The PDK used here is ASAP7 with modified .lib files: the timing, capacitance and power values were changed, while the .lef, .gds and wire RC files are unchanged. All results below are for the modified .lib, and differ from what the original PDK gives.

$ cat config.mk
export PLATFORM = asap7
export DESIGN_NAME = mips_regfile_sb
export DESIGN_NICKNAME = d
export VERILOG_FILES = /design/src/rtl/mips_pkg.sv /design/src/rtl/mips_rf_scoreboard.sv /design/src/rtl/mips_regfile_sb.sv
export SDC_FILE = /design/constraint.sdc
export NUM_CORES = 1
export LEC_CHECK = 0
export ABC_AREA = 1
export CAP_MARGIN = 10
export CELL_PAD_IN_SITES_DETAIL_PLACEMENT = 1
export CELL_PAD_IN_SITES_GLOBAL_PLACEMENT = 1
export CORE_UTILIZATION = 34
export CORNER = WC
export CTS_CLUSTER_DIAMETER = 15
export DETAILED_ROUTE_END_ITERATION = 8
export DONT_BUFFER_PORTS = 1
export PLACE_DENSITY = 0.72
export SYNTH_ARGS = -nofsm -noshare
export SYNTH_HDL_FRONTEND = slang
export SYNTH_SLANG_ARGS = --single-unit
export WC_NLDM_LIB_FILES = /design/modified/asap7sc7p5t_AO_RVT_SS_nldm_211120.lib /design/modified/asap7sc7p5t_INVBUF_RVT_SS_nldm_220122.lib /design/modified/asap7sc7p5t_OA_RVT_SS_nldm_211120.lib /design/modified/asap7sc7p5t_SIMPLE_RVT_SS_nldm_211120.lib /design/modified/asap7sc7p5t_SEQ_RVT_SS_nldm_220123.lib
$ cat constraint.sdc
# times in ps, capacitances in fF
create_clock -name clk -period 540 [get_ports clk]
set_clock_uncertainty 10 [all_clocks]
set_input_delay 54 -clock clk [delete_from_list [all_inputs] [get_ports clk]]
set_output_delay 54 -clock clk [all_outputs]
set_load 0.5 [all_outputs]
$ cat src/rtl/mips_pkg.sv
// Shared definitions for the MIPS register file with scoreboard:
// default geometry, init FSM state encoding and the hardwired-zero index.
package mips_pkg;

    localparam int DEF_DATA_W = 32;
    localparam int DEF_ADDR_W = 5;

    // r0 is hardwired to zero: never stored, never reserved, never busy.
    localparam int REG_ZERO = 0;

    typedef enum logic [0:0] {
        RF_INIT = 1'b0,
        RF_RUN  = 1'b1
    } rf_state_e;

endpackage

$ cat src/rtl/mips_rf_scoreboard.sv
// Per-register busy scoreboard. A reserve marks a register as having a
// pending multi-cycle producer; a write through the write port releases it.
// A same-cycle write to the reserved address counts as a release, so the
// new reserve is accepted and the register ends busy again.
module mips_rf_scoreboard
    import mips_pkg::*;
#(
    parameter int ADDR_W = DEF_ADDR_W
) (
    input  logic                     clk,
    input  logic                     rst_n,
    input  logic                     run_i,
    input  logic                     wr_en_i,
    input  logic [ADDR_W-1:0]        wr_addr_i,
    input  logic                     rsv_en_i,
    input  logic [ADDR_W-1:0]        rsv_addr_i,
    output logic                     rsv_ok_o,
    output logic [(2**ADDR_W)-1:0]   busy_o
);

    localparam int DEPTH = 2 ** ADDR_W;
    localparam logic [ADDR_W-1:0] ZERO_A = ADDR_W'(REG_ZERO);

    logic [DEPTH-1:0] busy_q;
    logic [DEPTH-1:0] busy_d;
    logic             wr_rel;
    logic             eff_busy;

    assign wr_rel   = run_i & wr_en_i & (wr_addr_i != ZERO_A);
    assign eff_busy = busy_q[rsv_addr_i] & ~(wr_rel & (wr_addr_i == rsv_addr_i));
    assign rsv_ok_o = run_i & rsv_en_i & (rsv_addr_i != ZERO_A) & ~eff_busy;
    assign busy_o   = busy_q;

    // Next busy vector: release on write first, then a granted reserve wins.
    always_comb begin
        busy_d = busy_q;
        if (wr_rel) begin
            busy_d[wr_addr_i] = 1'b0;
        end
        if (rsv_ok_o) begin
            busy_d[rsv_addr_i] = 1'b1;
        end
        busy_d[REG_ZERO] = 1'b0;
    end

    // Busy bits clear asynchronously on reset.
    always_ff @(posedge clk or negedge rst_n) begin
        if (!rst_n) begin
            busy_q <= '0;
        end else begin
            busy_q <= busy_d;
        end
    end

endmodule

$ cat src/rtl/mips_regfile_sb.sv
// Parametrised MIPS register file: NUM_RD combinational read ports with
// optional write-to-read bypass, one write port, a busy scoreboard for
// multi-cycle producers, and a post-reset sweep that zeroes every register
// so no preload is needed. The block is inert until the sweep completes.
module mips_regfile_sb
    import mips_pkg::*;
#(
    parameter int DATA_W = DEF_DATA_W,
    parameter int ADDR_W = DEF_ADDR_W,
    parameter int NUM_RD = 2,
    parameter int BYPASS = 1
) (
    input  logic                       clk,
    input  logic                       rst_n,
    input  logic [NUM_RD*ADDR_W-1:0]   rd_addr,
    output logic [NUM_RD*DATA_W-1:0]   rd_data,
    output logic [NUM_RD-1:0]          rd_busy,
    input  logic                       wr_en,
    input  logic [ADDR_W-1:0]          wr_addr,
    input  logic [DATA_W-1:0]          wr_data,
    input  logic                       rsv_en,
    input  logic [ADDR_W-1:0]          rsv_addr,
    output logic                       rsv_ok,
    output logic                       init_done
);

    localparam int DEPTH = 2 ** ADDR_W;
    localparam logic [ADDR_W-1:0] ZERO_A = ADDR_W'(REG_ZERO);
    localparam logic [ADDR_W-1:0] LAST_A = ADDR_W'(DEPTH - 1);
    localparam logic BYP_EN = (BYPASS != 0);

    rf_state_e          state_q;
    rf_state_e          state_d;
    logic [ADDR_W-1:0]  ptr_q;
    logic [ADDR_W-1:0]  ptr_d;
    logic [DATA_W-1:0]  regs_q [DEPTH];
    logic [DEPTH-1:0]   busy;
    logic               run;
    logic               wr_ok;

    assign run       = (state_q == RF_RUN);
    assign init_done = run;
    assign wr_ok     = run & wr_en & (wr_addr != ZERO_A);

    // Sweep sequencing: walk every index once, then hand over to RUN.
    always_comb begin
        state_d = state_q;
        ptr_d   = ptr_q;
        if (state_q == RF_INIT) begin
            ptr_d = ptr_q + 1'b1;
            if (ptr_q == LAST_A) begin
                state_d = RF_RUN;
            end
        end
    end

    // Control state resets asynchronously; a mid-sweep reset restarts at 0.
    always_ff @(posedge clk or negedge rst_n) begin
        if (!rst_n) begin
            state_q <= RF_INIT;
            ptr_q   <= '0;
        end else begin
            state_q <= state_d;
            ptr_q   <= ptr_d;
        end
    end

    // Storage: zeroed by the sweep during INIT, written by the port in RUN.
    always_ff @(posedge clk) begin
        if (!run) begin
            regs_q[ptr_q] <= '0;
        end else if (wr_ok) begin
            regs_q[wr_addr] <= wr_data;
        end
    end

    mips_rf_scoreboard #(
        .ADDR_W (ADDR_W)
    ) u_sb (
        .clk        (clk),
        .rst_n      (rst_n),
        .run_i      (run),
        .wr_en_i    (wr_en),
        .wr_addr_i  (wr_addr),
        .rsv_en_i   (rsv_en),
        .rsv_addr_i (rsv_addr),
        .rsv_ok_o   (rsv_ok),
        .busy_o     (busy)
    );

    for (genvar i = 0; i < NUM_RD; i++) begin : g_rd
        logic [ADDR_W-1:0] ra;
        logic              hit;

        assign ra  = rd_addr[i*ADDR_W +: ADDR_W];
        assign hit = BYP_EN & wr_ok & (wr_addr == ra);

        // Read port: zero register and INIT read as idle zero, bypass beats storage.
        always_comb begin
            rd_data[i*DATA_W +: DATA_W] = '0;
            rd_busy[i]                  = 1'b0;
            if (run && (ra != ZERO_A)) begin
                if (hit) begin
                    rd_data[i*DATA_W +: DATA_W] = wr_data;
                end else begin
                    rd_data[i*DATA_W +: DATA_W] = regs_q[ra];
                    rd_busy[i]                  = busy[ra];
                end
            end
        end
    end

endmodule
$ cat asap7_excerpts/config.mk
# Excerpt of asap7/config.mk
# A value set with ?= is a default, which the design's own settings replace.
export DONT_USE_CELLS          = *x1p*_ASAP7* *xp*_ASAP7*
export DONT_USE_CELLS          += SDF* ICG*
export IO_PLACER_H             ?= M4
export IO_PLACER_V             ?= M5
export PLACE_DENSITY ?= 0.60
export MIN_ROUTING_LAYER       ?= M2
export MIN_CLK_ROUTING_LAYER   ?= M4
export MAX_ROUTING_LAYER       ?= M7
$ cat asap7_excerpts/tech.lef
# Excerpt of asap7/lef/asap7_tech_1x_201209.lef
LAYER M1
  TYPE ROUTING ;
  DIRECTION VERTICAL ;
  PITCH 0.036 ;
  WIDTH 0.018 ;
END M1
LAYER M2
  TYPE ROUTING ;
  DIRECTION HORIZONTAL ;
  WIDTH 0.018 ;
  PITCH 0.045 0.036 ;
END M2
LAYER M3
  TYPE ROUTING ;
  DIRECTION VERTICAL ;
  PITCH 0.036 ;
  WIDTH 0.018 ;
END M3
LAYER M4
  TYPE ROUTING ;
  DIRECTION HORIZONTAL ;
  PITCH 0.048 ;
  WIDTH 0.024 ;
END M4
LAYER M5
  TYPE ROUTING ;
  DIRECTION VERTICAL ;
  PITCH 0.048 ;
  WIDTH 0.024 ;
END M5
LAYER M6
  TYPE ROUTING ;
  DIRECTION HORIZONTAL ;
  PITCH 0.064 ;
  WIDTH 0.032 ;
END M6
LAYER M7
  TYPE ROUTING ;
  DIRECTION VERTICAL ;
  PITCH 0.064 ;
  WIDTH 0.032 ;
  TYPE ROUTING ;
  DIRECTION VERTICAL ;
END M7
# Excerpt of asap7/lef/asap7sc7p5t_28_R_1x_220121a.lef
SITE asap7sc7p5t
  CLASS CORE ;
  SIZE 0.054 BY 0.270 ;
END asap7sc7p5t
$ cat asap7_excerpts/setRC.tcl
# Excerpt of asap7/setRC.tcl
# kohm/um and fF/um, for estimates until the routed wires are extracted.
set_layer_rc -layer M2 -resistance 4.62311E-02 -capacitance 1.84542E-01
set_layer_rc -layer M3 -resistance 3.63251E-02 -capacitance 1.53955E-01
set_layer_rc -layer M4 -resistance 2.03083E-02 -capacitance 1.89434E-01
set_layer_rc -layer M5 -resistance 1.93005E-02 -capacitance 1.71593E-01
set_layer_rc -layer M6 -resistance 1.18619E-02 -capacitance 1.76146E-01
set_layer_rc -layer M7 -resistance 1.25311E-02 -capacitance 1.47030E-01
set_wire_rc -signal -resistance 3.23151E-02 -capacitance 1.73323E-01
set_wire_rc -clock -resistance 5.13971E-02 -capacitance 1.44549E-01
$ cat asap7_excerpts/modified/cells.lib
/* Modified .lib (not the original ASAP7 values) */
/* An excerpt, not the whole library; the values are the modified ones that the flow read. Cells:
   for some kinds of gate, the type with the most total area after synthesis of the first run. Some
   cells of the worst setup path after layout of the first run are included. Delay tables are given
   for some arcs of that path, cut to the rows and columns near its slews and loads. Where several
   tables fit an arc's edges, the slowest sets its delay; tables that set no delay on this path are
   left out. The other tables are samples, cut to their first index points. All files have the units
   and conditions of the first. Everything else is left out. */
/* /design/modified/asap7sc7p5t_AO_RVT_SS_nldm_211120.lib (modified) */
library (asap7sc7p5t_AO_RVT_SS_nldm_211120) {
  delay_model : table_lookup;
  capacitive_load_unit (1,ff);
  leakage_power_unit : "1pW";
  time_unit : "1ps";
  voltage_unit : "1V";
  nom_voltage : 0.63;
  lu_table_template (delay_template_7x7_x1) {
    variable_1 : input_net_transition;
    variable_2 : total_output_net_capacitance;
  }
  power_lut_template (power_template_7x7_x1) {
    variable_1 : input_transition_time;
    variable_2 : total_output_net_capacitance;
  }
  cell (AOI21x1_ASAP7_75t_R) {
    area : 0.11664;
    leakage_power () {
      value : 1085.26;
    }
    pin (Y) {
      direction : output;
      function : "(!A1 * !B) + (!A2 * !B)";
      timing () {
        related_pin : "A1";
        timing_sense : negative_unate;
        timing_type : combinational;
        cell_rise (delay_template_7x7_x1) {
          index_1 ("20, 40");
          index_2 ("2.88, 5.76, 11.52");
          values ( \
            "30.024, 47.2043, 81.2117", \
            "34.444, 51.738, 85.8077" \
          );
        }
      }
      timing () {
        related_pin : "A2";
        timing_sense : negative_unate;
        timing_type : combinational;
        cell_fall (delay_template_7x7_x1) {
          index_1 ("10, 20, 40, 80");
          index_2 ("0.72, 1.44, 2.88, 5.76");
          values ( \
            "11.3026, 14.2933, 20.2072, 31.9109", \
            "13.6776, 16.7704, 22.7028, 34.4402", \
            "17.3347, 20.9631, 27.5772, 39.3912", \
            "22.7113, 27.3677, 35.3143, 48.902" \
          );
        }
      }
      internal_power () {
        related_pin : "B";
        when : "(!A1 * !A2)";
        rise_power (power_template_7x7_x1) {
          index_1 ("5, 10, 20");
          index_2 ("0.36, 0.72, 1.44");
          values ( \
            "0.264861, 0.268104, 0.271259", \
            "0.260296, 0.262016, 0.26648", \
            "0.255028, 0.256722, 0.258694" \
          );
        }
      }
    }
    pin (A1) {
      direction : input;
      capacitance : 1.01916;
    }
    pin (A2) {
      direction : input;
      capacitance : 0.876498;
    }
    pin (B) {
      direction : input;
      capacitance : 1.05569;
    }
  }
}
/* /design/modified/asap7sc7p5t_INVBUF_RVT_SS_nldm_220122.lib (modified) */
library (asap7sc7p5t_INVBUF_RVT_SS_nldm_211120) {
  lu_table_template (delay_template_7x7_x1) {
    variable_1 : input_net_transition;
    variable_2 : total_output_net_capacitance;
  }
  cell (BUFx24_ASAP7_75t_R) {
    area : 0.4374;
    pin (Y) {
      direction : output;
      function : "A";
      timing () {
        related_pin : "A";
        timing_sense : positive_unate;
        timing_type : combinational;
        cell_fall (delay_template_7x7_x1) {
          index_1 ("80, 160, 320");
          index_2 ("46.08, 92.16, 184.32, 368.64");
          values ( \
            "83.3651, 97.2723, 122.349, 170.643", \
            "105.863, 120.333, 145.862, 194.134", \
            "135.636, 151.115, 177.418, 226.368" \
          );
        }
      }
    }
    pin (A) {
      direction : input;
      capacitance : 2.79763;
    }
  }
  cell (BUFx2_ASAP7_75t_R) {
    area : 0.0729;
    leakage_power () {
      value : 1565.3;
    }
    pin (Y) {
      direction : output;
      function : "A";
    }
    pin (A) {
      direction : input;
      capacitance : 0.64832;
    }
  }
  cell (INVx1_ASAP7_75t_R) {
    area : 0.04374;
    leakage_power () {
      value : 509.154;
    }
    pin (Y) {
      direction : output;
      function : "!A";
      timing () {
        related_pin : "A";
        timing_sense : negative_unate;
        timing_type : combinational;
        cell_rise (delay_template_7x7_x1) {
          index_1 ("5, 10, 20");
          index_2 ("0.72, 1.44, 2.88");
          values ( \
            "7.45202, 10.9675, 17.909", \
            "8.77913, 12.3188, 19.2683", \
            "11.4075, 15.0216, 21.9867" \
          );
        }
      }
    }
    pin (A) {
      direction : input;
      capacitance : 0.630855;
    }
  }
}
/* /design/modified/asap7sc7p5t_OA_RVT_SS_nldm_211120.lib (modified) */
library (asap7sc7p5t_OA_RVT_SS_nldm_211120) {
  lu_table_template (delay_template_7x7_x1) {
    variable_1 : input_net_transition;
    variable_2 : total_output_net_capacitance;
  }
  cell (OAI21x1_ASAP7_75t_R) {
    area : 0.11664;
    leakage_power () {
      value : 1412.82;
    }
    pin (Y) {
      direction : output;
      function : "(!A1 * !A2) + (!B)";
      timing () {
        related_pin : "B";
        timing_sense : negative_unate;
        timing_type : combinational;
        when : "(!A1 * A2)";
        cell_rise (delay_template_7x7_x1) {
          index_1 ("20, 40");
          index_2 ("0.72, 1.44");
          values ( \
            "14.8335, 18.1913", \
            "19.5808, 24.2704" \
          );
        }
      }
    }
    pin (A1) {
      direction : input;
      capacitance : 1.1105;
    }
    pin (A2) {
      direction : input;
      capacitance : 0.944316;
    }
    pin (B) {
      direction : input;
      capacitance : 1.26096;
    }
  }
}
/* /design/modified/asap7sc7p5t_SIMPLE_RVT_SS_nldm_211120.lib (modified) */
library (asap7sc7p5t_SIMPLE_RVT_SS_nldm_211120) {
  lu_table_template (delay_template_7x7_x1) {
    variable_1 : input_net_transition;
    variable_2 : total_output_net_capacitance;
  }
  power_lut_template (power_template_7x7_x1) {
    variable_1 : input_transition_time;
    variable_2 : total_output_net_capacitance;
  }
  cell (AND3x1_ASAP7_75t_R) {
    area : 0.08748;
    leakage_power () {
      value : 1658.58;
    }
    pin (Y) {
      direction : output;
      function : "(A * B * C)";
      timing () {
        related_pin : "A";
        timing_sense : positive_unate;
        timing_type : combinational;
        cell_rise (delay_template_7x7_x1) {
          index_1 ("5, 10, 20");
          index_2 ("0.72, 1.44, 2.88");
          values ( \
            "38.512, 45.5179, 57.672", \
            "39.9657, 46.9303, 59.1192", \
            "43.2979, 50.283, 62.4633" \
          );
        }
      }
    }
    pin (A) {
      direction : input;
      capacitance : 0.576101;
    }
    pin (B) {
      direction : input;
      capacitance : 0.53669;
    }
    pin (C) {
      direction : input;
      capacitance : 0.53586;
    }
  }
  cell (NAND2x1_ASAP7_75t_R) {
    area : 0.08748;
    leakage_power () {
      value : 866.915;
    }
    pin (Y) {
      direction : output;
      function : "(!A) + (!B)";
      timing () {
        related_pin : "A";
        timing_sense : negative_unate;
        timing_type : combinational;
        cell_rise (delay_template_7x7_x1) {
          index_1 ("80, 160, 320");
          index_2 ("0.72, 1.44, 2.88");
          values ( \
            "35.0584, 42.2591, 54.0704", \
            "47.6262, 57.5053, 73.566", \
            "65.1708, 78.5013, 100.692" \
          );
        }
      }
      timing () {
        related_pin : "B";
        timing_sense : negative_unate;
        timing_type : combinational;
        cell_fall (delay_template_7x7_x1) {
          index_1 ("20, 40, 80");
          index_2 ("1.44, 2.88, 5.76");
          values ( \
            "16.6284, 22.7258, 34.8737", \
            "21.754, 29.3681, 41.7904", \
            "28.2901, 38.8188, 54.3892" \
          );
        }
      }
    }
    pin (A) {
      direction : input;
      capacitance : 0.906401;
    }
    pin (B) {
      direction : input;
      capacitance : 0.905955;
    }
  }
  cell (NOR2x1_ASAP7_75t_R) {
    area : 0.08748;
    leakage_power () {
      value : 1109.07;
    }
    pin (Y) {
      direction : output;
      function : "(!A * !B)";
      timing () {
        related_pin : "B";
        timing_sense : negative_unate;
        timing_type : combinational;
        cell_fall (delay_template_7x7_x1) {
          index_1 ("40, 80");
          index_2 ("0.72, 1.44, 2.88");
          values ( \
            "16.2722, 20.3833, 26.8045", \
            "22.0362, 27.8244, 36.6361" \
          );
        }
      }
      internal_power () {
        related_pin : "B";
        rise_power (power_template_7x7_x1) {
          index_1 ("5, 10");
          index_2 ("0.72, 1.44, 2.88");
          values ( \
            "0.273966, 0.277954, 0.280143", \
            "0.266621, 0.271404, 0.275405" \
          );
        }
      }
    }
    pin (A) {
      direction : input;
      capacitance : 0.883793;
    }
    pin (B) {
      direction : input;
      capacitance : 0.898315;
    }
  }
  cell (OR3x1_ASAP7_75t_R) {
    area : 0.08748;
    leakage_power () {
      value : 841.218;
    }
    pin (Y) {
      direction : output;
      function : "(A) + (B) + (C)";
      timing () {
        related_pin : "A";
        timing_sense : positive_unate;
        timing_type : combinational;
        cell_rise (delay_template_7x7_x1) {
          index_1 ("5, 10, 20");
          index_2 ("0.72, 1.44, 2.88");
          values ( \
            "19.8283, 24.8515, 34.4771", \
            "21.6259, 26.6738, 36.3447", \
            "25.2107, 30.2318, 39.7928" \
          );
        }
      }
    }
    pin (A) {
      direction : input;
      capacitance : 0.549179;
    }
    pin (B) {
      direction : input;
      capacitance : 0.510903;
    }
    pin (C) {
      direction : input;
      capacitance : 0.511424;
    }
  }
  cell (TIEHIx1_ASAP7_75t_R) {
    area : 0.04374;
    leakage_power () {
      value : 0.857675;
    }
    pin (H) {
      direction : output;
      function : "1";
    }
  }
  cell (XOR2x2_ASAP7_75t_R) {
    area : 0.16038;
    leakage_power () {
      value : 2666.14;
    }
    pin (Y) {
      direction : output;
      function : "(A * !B) + (!A * B)";
      timing () {
        related_pin : "A";
        timing_sense : positive_unate;
        timing_type : combinational;
        when : "!B";
        cell_rise (delay_template_7x7_x1) {
          index_1 ("5, 10");
          index_2 ("1.44, 2.88, 5.76");
          values ( \
            "28.509, 33.7784, 42.8577", \
            "29.7661, 35.0243, 44.0971" \
          );
        }
      }
    }
    pin (A) {
      direction : input;
      capacitance : 0.813365;
    }
    pin (B) {
      direction : input;
      capacitance : 0.86511;
    }
  }
}
/* /design/modified/asap7sc7p5t_SEQ_RVT_SS_nldm_220123.lib (modified) */
library (asap7sc7p5t_SEQ_RVT_SS_nldm_220123) {
  lu_table_template (delay_template_7x7) {
    variable_1 : input_net_transition;
    variable_2 : total_output_net_capacitance;
  }
  power_lut_template (passive_power_template_7x1) {
    variable_1 : input_transition_time;
  }
  cell (DFFHQNx1_ASAP7_75t_R) {
    area : 0.2916;
    leakage_power () {
      value : 3148.24;
    }
    pin (QN) {
      direction : output;
      function : "IQN";
      timing () {
        related_pin : "CLK";
        timing_sense : non_unate;
        timing_type : rising_edge;
        cell_rise (delay_template_7x7) {
          index_1 ("5, 10");
          index_2 ("0.72, 1.44, 2.88");
          values ( \
            "79.2275, 88.0149, 102.404", \
            "81.3056, 90.087, 104.483" \
          );
        }
      }
    }
    pin (CLK) {
      direction : input;
      capacitance : 0.393041;
      internal_power () {
        when : "(!D * !QN)";
        fall_power (passive_power_template_7x1) {
          index_1 ("5, 10");
          values ( \
            "0.690492, 0.687274" \
          );
        }
      }
    }
    pin (D) {
      direction : input;
      capacitance : 0.461759;
    }
    ff (IQN,IQNN) {
      clocked_on : "CLK";
      next_state : "!D";
    }
  }
}
# results with the modified .lib
# Yosys cells after proc, flatten, opt, wreduce, memory -nomap -nowiden
# Memory sizes are Yosys's and may differ from the RTL's.
# Cells that the tools add are included.
# classes
eq_ne,4
n_lt_le_gt_ge,6
n_mux,29
n_reduce_logical,9
bitwise_logic,14
addsub,1
# ops
cell,count
$mux W32,7
$and A32 B32 Y32,1
$not A32 Y32,1
$or A32 B32 Y32,1
$reduce_or A32 Y1,1
$lt A5 B6 Y1 const B,4
$reduce_bool A5 Y1,4
$mux W1,16
$bmux W1 S5,3
$eq A5 B5 Y1,3
$demux W1 S5,2
$ge A5 B1 Y1 const B,2
$and A1 B1 Y1,9
$add A5 B1 Y5 const B,1
$eq A5 B5 Y1 const B,1
$mux W5,1
$logic_and A1 B1 Y1,4
$not A1 Y1,2
# totals
output_inout_bits,68
ff_bits,37
input_bits,56
memories,1
ramBits,1024
word_cells,67
# mem_list
memory,depth,width,rd,rd_ports_with_merged_regs,write_ports,line_no,text
regs_q,32,32,2,0,1,mips_regfile_sb.sv:36,logic [DATA_W-1:0] regs_q [DEPTH];

# Depth between registers and ports, before layout
# Gate-level depths: netlist of the first run.
# logic_depth
ltp_word,9
mapped_depth,14
depth_no_buf,12

# Modules after synthesis
# A second synthesis of the first run with hierarchy kept.
# unflattened
hier_cells,10577
hier_area_um2,1260.149
# by_module_without_submodules
mod,seq_area_each_um2,n_inst,cells_each,area_each_um2
mips_regfile_sb,300.873,1,10237,1220.506
mips_rf_scoreboard,11.751,1,340,39.643

# Worst setup path after synthesis of the first run
# Ideal clock, no wire load.
# synth_timing
path_type,register to register
start,"register state_q, in the netlist init_done"
end,memory regs_q[27][10] (netlist name)
n_path_buf,4
stages_incl_launch_ff,12
t_required_ps,496.6
period_less_slack_ps,607.8
arrival_ps,564.4
setup_ps,33.4
setup_slack_ps,-67.8
path_cell_list,DFFASRHQNx1 -> INVx2 -> NAND2x1 -> AOI21x1 -> BUFx6f -> BUFx6f -> AOI211x1 -> NAND2x2 -> BUFx3 -> BUFx2 -> NOR3x1 -> NOR2x1
# synth_between
elab_chain_cells,7
word_cells_on_any_way,10
classes_between,7 x mux; 2 x bitwise; 1 x reduce/logical
# synth_rtl
item,line_no,text
"start, declared",mips_regfile_sb.sv:32,rf_state_e state_q;
"start signal, assigned",mips_regfile_sb.sv:63,state_q <= state_d;
$and A1 B1 Y1 (2 in series),mips_regfile_sb.sv:43,assign wr_ok = run & wr_en & (wr_addr != ZERO_A);
$mux W1,mips_regfile_sb.sv:72,end else if (wr_ok) begin
$mux W1,mips_regfile_sb.sv:70,if (!run) begin
$mux W1 (implied by the code),mips_regfile_sb.sv:73,regs_q[wr_addr] <= wr_data;
$reduce_or A32 Y1 (no source line),--,
$mux W32 (no source line) (tied with other cells),--,
"end, declared",mips_regfile_sb.sv:36,
# Several ways; a longest one is shown, not always the timed one.

# Worst setup path after layout of the first run
# layout_timing
start,input rd_addr[5]
end,output rd_data[41]
# layout_between
elab_chain_cells,4
word_cells_on_any_way,7
classes_between,1 x eq/ne; 2 x mux; 1 x bitwise; 2 x reduce/logical; 1 x memory
# layout_rtl
item,line_no,text
"start, declared",mips_regfile_sb.sv:15,"input logic [NUM_RD*ADDR_W-1:0] rd_addr,"
"parallel branches: the longest is 3 deep, another holds $mem_v2 Z32 W32",--,
$mux W32 *,mips_regfile_sb.sv:102,if (run && (ra != ZERO_A)) begin
"end, declared",mips_regfile_sb.sv:16,"output logic [NUM_RD*DATA_W-1:0] rd_data,"
# Every way passes the cells marked *.

# Use of the excerpt's cells after synthesis of the first run
# synth_cells_by_type
cell_type,count,total_area_um2
DFFHQNx1,1024,298.598
NOR2x1,2578,225.523
AOI21x1,1684,196.422
INVx1,1577,68.978
BUFx2,750,54.675
NAND2x1,451,39.453
OAI21x1,328,38.258
OR3x1,44,3.849
AND3x1,24,2.100
XOR2x2,13,2.085
TIEHIx1,1,0.044
other types (23),2368,312.056
all cells,10842,1242.041

# Worst setup path after layout of the first run, arc by arc
# Extracted parasitics: loads include the wires, and delays are computed at the effective capacitance, not at the whole load.
# layout_launch
path_type,input to output
input_arrival_ps,54.0
# layout_arcs
cell_type,pins,edges,wire_delay_in_ps,input_transition_ps,fanout,load_cap_fF,arc_delay_ps
BUFx24,A -> Y,fall -> fall,55.2,175.0,71,79.29,109.7
BUFx24,A -> Y,fall -> fall,21.4,102.9,66,70.81,80.6
BUFx24,A -> Y,fall -> fall,52.3,176.6,112,120.75,105.8
NAND2x1,A -> Y,fall -> rise,104.4,333.8,1,0.95,71.0
AOI21x1,A2 -> Y,rise -> fall,0.1,79.3,1,1.09,25.0
NOR2x1,B -> Y,fall -> rise,0.1,31.2,1,1.56,19.9
AOI21x1,A2 -> Y,rise -> fall,0.3,31.1,1,1.46,19.1
OAI21x1,B -> Y,fall -> rise,0.1,37.7,1,0.97,20.6
NAND2x1,B -> Y,rise -> fall,0.1,35.5,1,3.10,28.5
AOI21x1,A1 -> Y,fall -> rise,1.1,36.9,1,3.08,34.7
NOR2x1,B -> Y,rise -> fall,0.9,53.1,1,0.94,19.6
# layout_path_end
arrival_ps,824.5
t_required_ps,476.0
setup_slack_ps,-348.5

# results with the modified .lib
==> impl_metrics.py, run 1 <==
metrics = {
    "yosys": {
        "synth_most_common_cell": "NOR2x1",
        "syn_inst": 10840,
        "synth_ff_type": "DFFHQNx1",
        "synth_area_leaders": "DFFHQNx1 24%, NOR2x1 18%, AOI21x1 16%",
        "synth.distinct_cells": 34,
        "yosys.area.top_type_share_pct": 24.04,
        "ys_top_cells_by_count": "2,578 x NOR2x1, 1,684 x AOI21x1, 1,577 x INVx1, 1,024 x DFFHQNx1, 959 x NOR3x1",
        "syn_area_um2": 1242,
        "ys_async_sr_fraction_pct": 3.487,
        "synth.avg_cell_area_um2": 0.1146,
        "synth-seq-cells": 1061,
        "synth_warnings": 1,
        "ys_seq_area_share_pct": 25.17,
        "synth_top_area_cell": "DFFHQNx1",
    },
    "timing": {
        "setup_tns_ps": -213694,
        "final.min_clock_period_ps": 888.5,
        "relSlewSlack_pct": -38.49,
        "drv_slew": 99,
        "layout_setup_ws_ps": -348.5,
        "post-route-period-util_pct": 164.5,
        "rsz0062_at_grt": "yes",
        "finalHoldViolCount": 0,
        "setup_viol": 1120,
        "tightest_slew_ps": 443.2,
        "max_freq_mhz": 1126,
    },
    "worst_setup_path": {
        "crit_fanout": 112,
        "crit_arrival_ps": 824,
        "max_stage_delay_ps": 110,
        "crit_chain": "BUFx24 -> BUFx24 -> BUFx24 -> NAND2x1 -> AOI21x1 -> NOR2x1 -> AOI21x1 -> OAI21x1 -> NAND2x1 -> AOI21x1 -> NOR2x1",
        "endpoint_kind": "output pin",
        "crit_slowest_cell": "BUFx24",
        "required_ps": 476,
        "crit_path_end": "rd_data[41]",
        "ff2ff_setup_slack_ps": -219,
        "worstSetupStartpointType": "input pin",
        "path_class": "in -> out",
        "r2r_end": "regs_q[17][16]",
        "reg2reg_from": "init_done",
        "worstRegToRegCells": 16,
        "startpoint": "rd_addr[5]",
    },
    "cts": {
        "numCtsBuffers": 54,
        "h-tree-depth": 2,
        "clkSinkCount": 1061,
        "cts_tree": "done",
        "cts-root-buf": "BUFx16f",
        "clock_latency_ps": 175,
        "clk_pin_slew_ps": 28,
        "cts.path.max_buffers": 3,
    },
    "final_layout": {
        "area_growth_pct": 11.45,
        "fin_nets": 11050,
        "postLayoutCoreUtil_pct": 38.08,
        "fin_cells": 11710,
        "drive_gt1_share_pct": 13.52,
        "antenna_cells": 0,
    },
    "grt": {
        "grt_overflow": 0,
        "track_usage_pct": 12.25,
        "grt_pass1_wl_um": 58040,
        "grt_pass1_vias": 90030,
        "grt_max_degree": 146,
    },
    "drt": {
        "wirelength_um": 42150,
        "vias_per_cell": 8.519,
        "drtIter0Drc": 1283,
        "firstDrtPassIters": 7,
        "vias": 99750,
        "ant_nets": 0,
        "detail_route.wl_per_cell_um": 3.599,
        "drc": 0,
    },
    "floorplanning": {
        "coreArea_um2": 3635,
        "initial_utilization_pct": 34.17,
        "dieArea_um2": 3899,
        "ios": 124,
        "num_rows": 223,
        "die_w_um": 62.44,
        "fp.dieH_um": 62.44,
    },
    "run_status": {
        "violations": "slew limit, setup timing",
        "outcome": "complete, but fails checks",
    },
    "placed_design": {
        "place_congestion": 0.5842,
        "portBuffers": 0,
        "placed_cells": 11240,
        "dp_hpwl_um": 25720,
    },
    "worst_hold_path": {
        "min-delay-path-class": "in -> reg",
    },
    "pwr": {
        "ir_drop_v": 0.003565,
        "p_leak_nw": 14040,
        "p_per_area_nw_per_um2": 5436,
    },
    "flow_run": {
        "drv_cap": 0,
    },
}
[timing repair]
action,CTS,global route
setup buffers,26,91
pin swaps,4,22
endpoints found under the setup margin,1122,1121
hold endpoints to repair,1060,0
hold buffers,181,0
gates cloned,20,50
[routing by layer]
layer	part of all wire, %	routed length [µm]	up-vias	global-route usage, %
M1	-	-	34600	-
M2	36	15030	57590	28.84
M3	49	20660	7022	25.57
M4	13	5650	527	3.300
M5	1.8	769	11	1.556
M6	0.064	27	2	0.05814
M7	0.021	9	-	0
[area by class of cell]
cell class	count	area, µm²
Clock buffer	72	25.95
Clock inverter	28	2.479
Timing Repair Buffer	1040	163.4
Tie cell	37	1.618
Timing Repair inverter	7	0.9477
Sequential cell	1061	312.6
Inverter	1584	71.12
Fill cell	21180	2251
Multi-Input combinational cell	7210	786.5
Tap cell	671	19.57
[sequential cells by signal (all words and copies together), names as in the netlist]
name,count
init_done,1
ptr_q,5
regs_q,1024
u_sb.busy_o,31
[placed cells by master (no fill, tap or decap), drive strengths merged, types with 2 or more instances in the layout]
cell type | Yosys | layout
XOR2 | 13 | 13
NAND3 | 93 | 93
NAND2 | 458 | 458
AOI21 | 1684 | 1684
AO21 | 640 | 640
NOR2 | 2579 | 2579
BUF | 986 | 1112
OA21 | 243 | 243
CKINVDC | 0 | 3
OAI21 | 328 | 328
AOI22 | 65 | 65
AND3 | 24 | 24
INV | 1584 | 1616
DFFHQN | 1024 | 1024
OR3 | 44 | 44
XNOR2 | 6 | 6
TIEHI | 1 | 37
AOI221 | 63 | 63
DFFASRHQN | 37 | 37
AOI211 | 2 | 2
AND2 | 2 | 2
NOR3 | 961 | 961
[worst min-delay path by stage]
| stage | cells past startpoint | end | startpoint | slack [ps] |
|---|---|---|---|---|
| 4_1_cts | 5 | u_sb.busy_o[15] | wr_addr[0] | 2 |
| 3_3_place_gp | 0 | ptr_q[3] | rst_n | 14 |
| 6_report | 8 | u_sb.busy_o[24] | wr_addr[0] | 38 |
| 2_1_floorplan | 0 | init_done | rst_n | 12 |
| 3_5_place_dp | 0 | init_done | rst_n | 13 |
| 5_1_grt | 8 | u_sb.busy_o[24] | wr_addr[0] | 27 |
[critical path, delay by kind of cell]
| kind | cells | cell delay [ps] |
|---|---|---|
| AND/OR/NAND/NOR | 4 | 139 |
| buffers and inverters | 3 | 296 |
| AO/OA/AOI/OAI | 4 | 99 |
[report_power, final]
group,internal [mW],switching [mW],leakage [nW]
Clock,0.977,0.700,503
Combinational,1.03,1.15,10600
Sequential,3.43,0.234,2930
Total,5.43,2.08,14000
[through the flow]
step	area (µm²)	worst slack, ps	power [mW]	hold WS, ps
6_report	1384	-348.5	7.525	37.96
5_1_grt	1384	-311.8	7.668	26.68
4_1_cts	1350	-214.6	7.431	1.625
3_5_place_dp	1294	-248.2	5.797	13.34
3_3_place_gp	1294	-218.4	5.759	13.51
2_1_floorplan	1250	-53.86	5.448	11.51
[cell families after synthesis]
group                  synth area share [%]
AO/OA/AOI/OAI                         27.25
AND/OR/NAND/NOR                       35.59
flip-flops                            25.17
buffers and inverters                 11.75
XOR/XNOR                             0.2453
other                              0.003522
No activity file was read; power rests on OpenSTA's default activity.
==> run 2, diff against run 1 <==
--- a/config.mk
+++ b/config.mk
@@ -15,6 +15,7 @@
 export DETAILED_ROUTE_END_ITERATION = 8
 export DONT_BUFFER_PORTS = 1
 export PLACE_DENSITY = 0.72
+export REMOVE_ABC_BUFFERS = 1
 export SYNTH_ARGS = -nofsm -noshare
 export SYNTH_HDL_FRONTEND = slang
 export SYNTH_SLANG_ARGS = --single-unit
# results with the modified .lib
==> run 2 against run 1 <==
Net effect:
- total power fell by 0.51%
- first-iteration DRC count rose by 8.1%
- clock-buffer cell count fell by 1
- global-route usage rose by 0.26 points
- the run still ends with slew limit, setup timing unresolved
- largest cell class unchanged
- cell count fell by 0.65%
==> impl_metrics.py, run 2 (same netlist as run 1, synthesis figures left out) <==
metrics = {
    "run_status": {
        "outcome": "complete, but fails checks",
        "violations": "slew limit, setup timing",
    },
    "timing": {
        "setup_viol": 1119,
        "tightest_slew_ps": 445.6,
        "finalHoldViolCount": 0,
        "layout_setup_ws_ps": -188.9,
        "rsz0062_at_grt": "yes",
        "max_freq_mhz": 1372,
        "final.min_clock_period_ps": 728.9,
        "drv_slew": 88,
        "post-route-period-util_pct": 135.0,
        "relSlewSlack_pct": -39.26,
    },
    "pwr": {
        "ir_drop_v": 0.003850,
        "power_mw": 7.487,
        "pwr-share-seq_pct": 49.0,
        "clkPwrFrac_pct": 22.3,
        "p_int_mw": 5.403,
        "p_leak_nw": 13710,
        "p_per_area_nw_per_um2": 5461,
        "p_comb_share_pct": 28.6,
        "sw_frac_of_total_pct": 27.65,
        "power_switching_mw": 2.070,
    },
    "drt": {
        "vias": 98640,
        "wl_m3_um": 21930,
        "drc": 0,
        "wl_m2_um": 15090,
        "vias_per_cell": 8.479,
        "firstDrtPassIters": 7,
        "wl_m4_um": 4496,
        "wirelength_um": 42490,
        "detail_route.wl_per_cell_um": 3.652,
        "ant_nets": 0,
        "drtIter0Drc": 1387,
    },
    "final_layout": {
        "fin_nets": 10980,
        "largest_reg_flops": 1024,
        "area_growth_pct": 10.38,
        "drive_gt1_share_pct": 12.72,
        "antenna_cells": 0,
        "final_cell_mix": "2,572 x NOR2x1, 1,684 x AOI21x1, 1,556 x INVx1, 1,024 x DFFHQNx1, 950 x NOR3x1",
        "postLayoutCoreUtil_pct": 37.71,
        "final_common_cell": "NOR2x1",
        "design_area_um2": 1371,
        "top_register": "regs_q",
    },
    "cts": {
        "clock_latency_ps": 168,
        "cts-root-buf": "BUFx16f",
        "cts_tree": "done",
        "clkSinkCount": 1061,
        "numCtsBuffers": 53,
        "cts.path.max_buffers": 3,
        "h-tree-depth": 2,
        "clk_pin_slew_ps": 30,
    },
    "floorplanning": {
        "fp.dieH_um": 62.44,
        "num_rows": 223,
        "dieArea_um2": 3899,
        "die_w_um": 62.44,
        "ios": 124,
        "initial_utilization_pct": 34.17,
        "coreArea_um2": 3635,
    },
    "worst_setup_path": {
        "worstRegToRegCells": 15,
        "required_ps": 476,
        "worstSetupStartpointType": "input pin",
        "crit_fanout": 120,
        "path_class": "in -> out",
        "ff2ff_setup_slack_ps": -164,
        "crit_arrival_ps": 665,
        "endpoint_kind": "output pin",
        "reg2reg_from": "init_done",
        "r2r_end": "regs_q[0][24]",
    },
    "flow_run": {
        "drv_cap": 0,
    },
    "grt": {
        "track_usage_pct": 12.52,
        "gr-usage-m4_pct": 2.212,
        "grt_pass1_wl_um": 58900,
        "grt_max_degree": 154,
        "grt_overflow": 0,
        "m2_usage_pct": 28.42,
        "grt.busiest_layer": "M2",
        "grt_pass1_vias": 89160,
        "use_m3_pct": 27.81,
    },
    "placed_design": {
        "portBuffers": 0,
        "dp_hpwl_um": 26620,
        "place_congestion": 0.5828,
        "place_area_um2": 1294,
    },
    "worst_hold_path": {
        "min-delay-path-class": "in -> async",
    },
}
==> run 2: cell types whose count changed in the layout (fill, tap and decap cells not counted), moves of 4 or more <==
| cell | change |
|---|---|
| NOR2x1 | +18 |
| BUFx6f | -14 |
| BUFx5 | +6 |
| NOR2x2 | -18 |
| BUFx4 | -4 |
| BUFx24 | -10 |
| BUFx10 | +4 |
| BUFx3 | +13 |
| BUFx12f | -15 |
| INVx2 | -6 |
| INVx4 | +4 |
| INVx5 | -5 |
| BUFx2 | -50 |
==> run 2: power by group through the flow <==
stage | Sequential [mW] | Combinational (mW) | Clock [mW]
after floorplan | 3.72 | 1.83 | 0
after global placement | 3.76 | 1.99 | 0
after detailed placement | 3.77 | 2.03 | 0
after CTS | 3.67 | 2.11 | 1.67
after global routing | 3.68 | 2.23 | 1.72
final | 3.67 | 2.14 | 1.67
==> run 2: cell type report <==
| type | count | area, µm² |
|---|---|---|
| fillers | 21250 | 2264 |
| multi-input cells | 7210 | 785.2 |
| flip-flops and latches | 1061 | 312.6 |
| repair buffers | 971 | 151.7 |
| inverters | 1584 | 71.30 |
| clock buffers | 71 | 25.63 |
| well taps | 671 | 19.57 |
| clock inverters | 27 | 3.135 |
| tie cells | 37 | 1.618 |
| repair inverters | 2 | 0.2041 |
==> run 2: per-layer routing <==
metal	up-vias	part of all wire, %
M1	34450	-
M2	57400	36
M3	6270	52
M4	519	11
M5	4	2.3
M6	0	0.0047
M7	-	0
==> run 2: worst max-delay path by stage <==
stage / start / endpoint / depth (start not counted) / slack [ps]
2_1_floorplan: init_done / regs_q[17][0] / 10 / -3205
3_3_place_gp: rd_addr[0] / rd_data[22] / 11 / -223
3_5_place_dp: rd_addr[0] / rd_busy[0] / 13 / -215
4_1_cts: init_done / rd_data[28] / 9 / -189
5_1_grt: init_done / rd_data[28] / 8 / -189
6_report: rd_addr[0] / rd_data[19] / 8 / -189
==> run 2: repair_timing <==
item,4_1_cts,5_1_grt
setup buffers,46,16
setup endpoints to repair,1120,1119
hold buffers,148,0
gates cloned,45,16
pin swaps,17,18
endpoints found under the hold margin,1060,0
==> run 2: worst max-delay path, cell delays in order <==
cell and delay (ps):
BUFx24 75, BUFx24 86, NOR2x1 63, OAI21x1 37, AOI21x1 20, OR3x1 59, NAND2x1 27, AOI21x1 21
==> run 2: metrics by stage <==
| stage | setup slack [ps] | setup TNS (ps) | cells | hold WS [ps] |
|---|---|---|---|---|
| floorplan | -3205 | -2339750 | 9892 | 11.51 |
| global placement | -223.4 | -87033 | 11260 | 14.45 |
| detailed placement | -215.1 | -90742 | 11270 | 14.23 |
| CTS | -189.1 | -155949 | 11600 | 0.2170 |
| global route | -189.5 | -164848 | 11630 | 11.41 |
| finish | -188.9 | -149882 | 11630 | 22.04 |
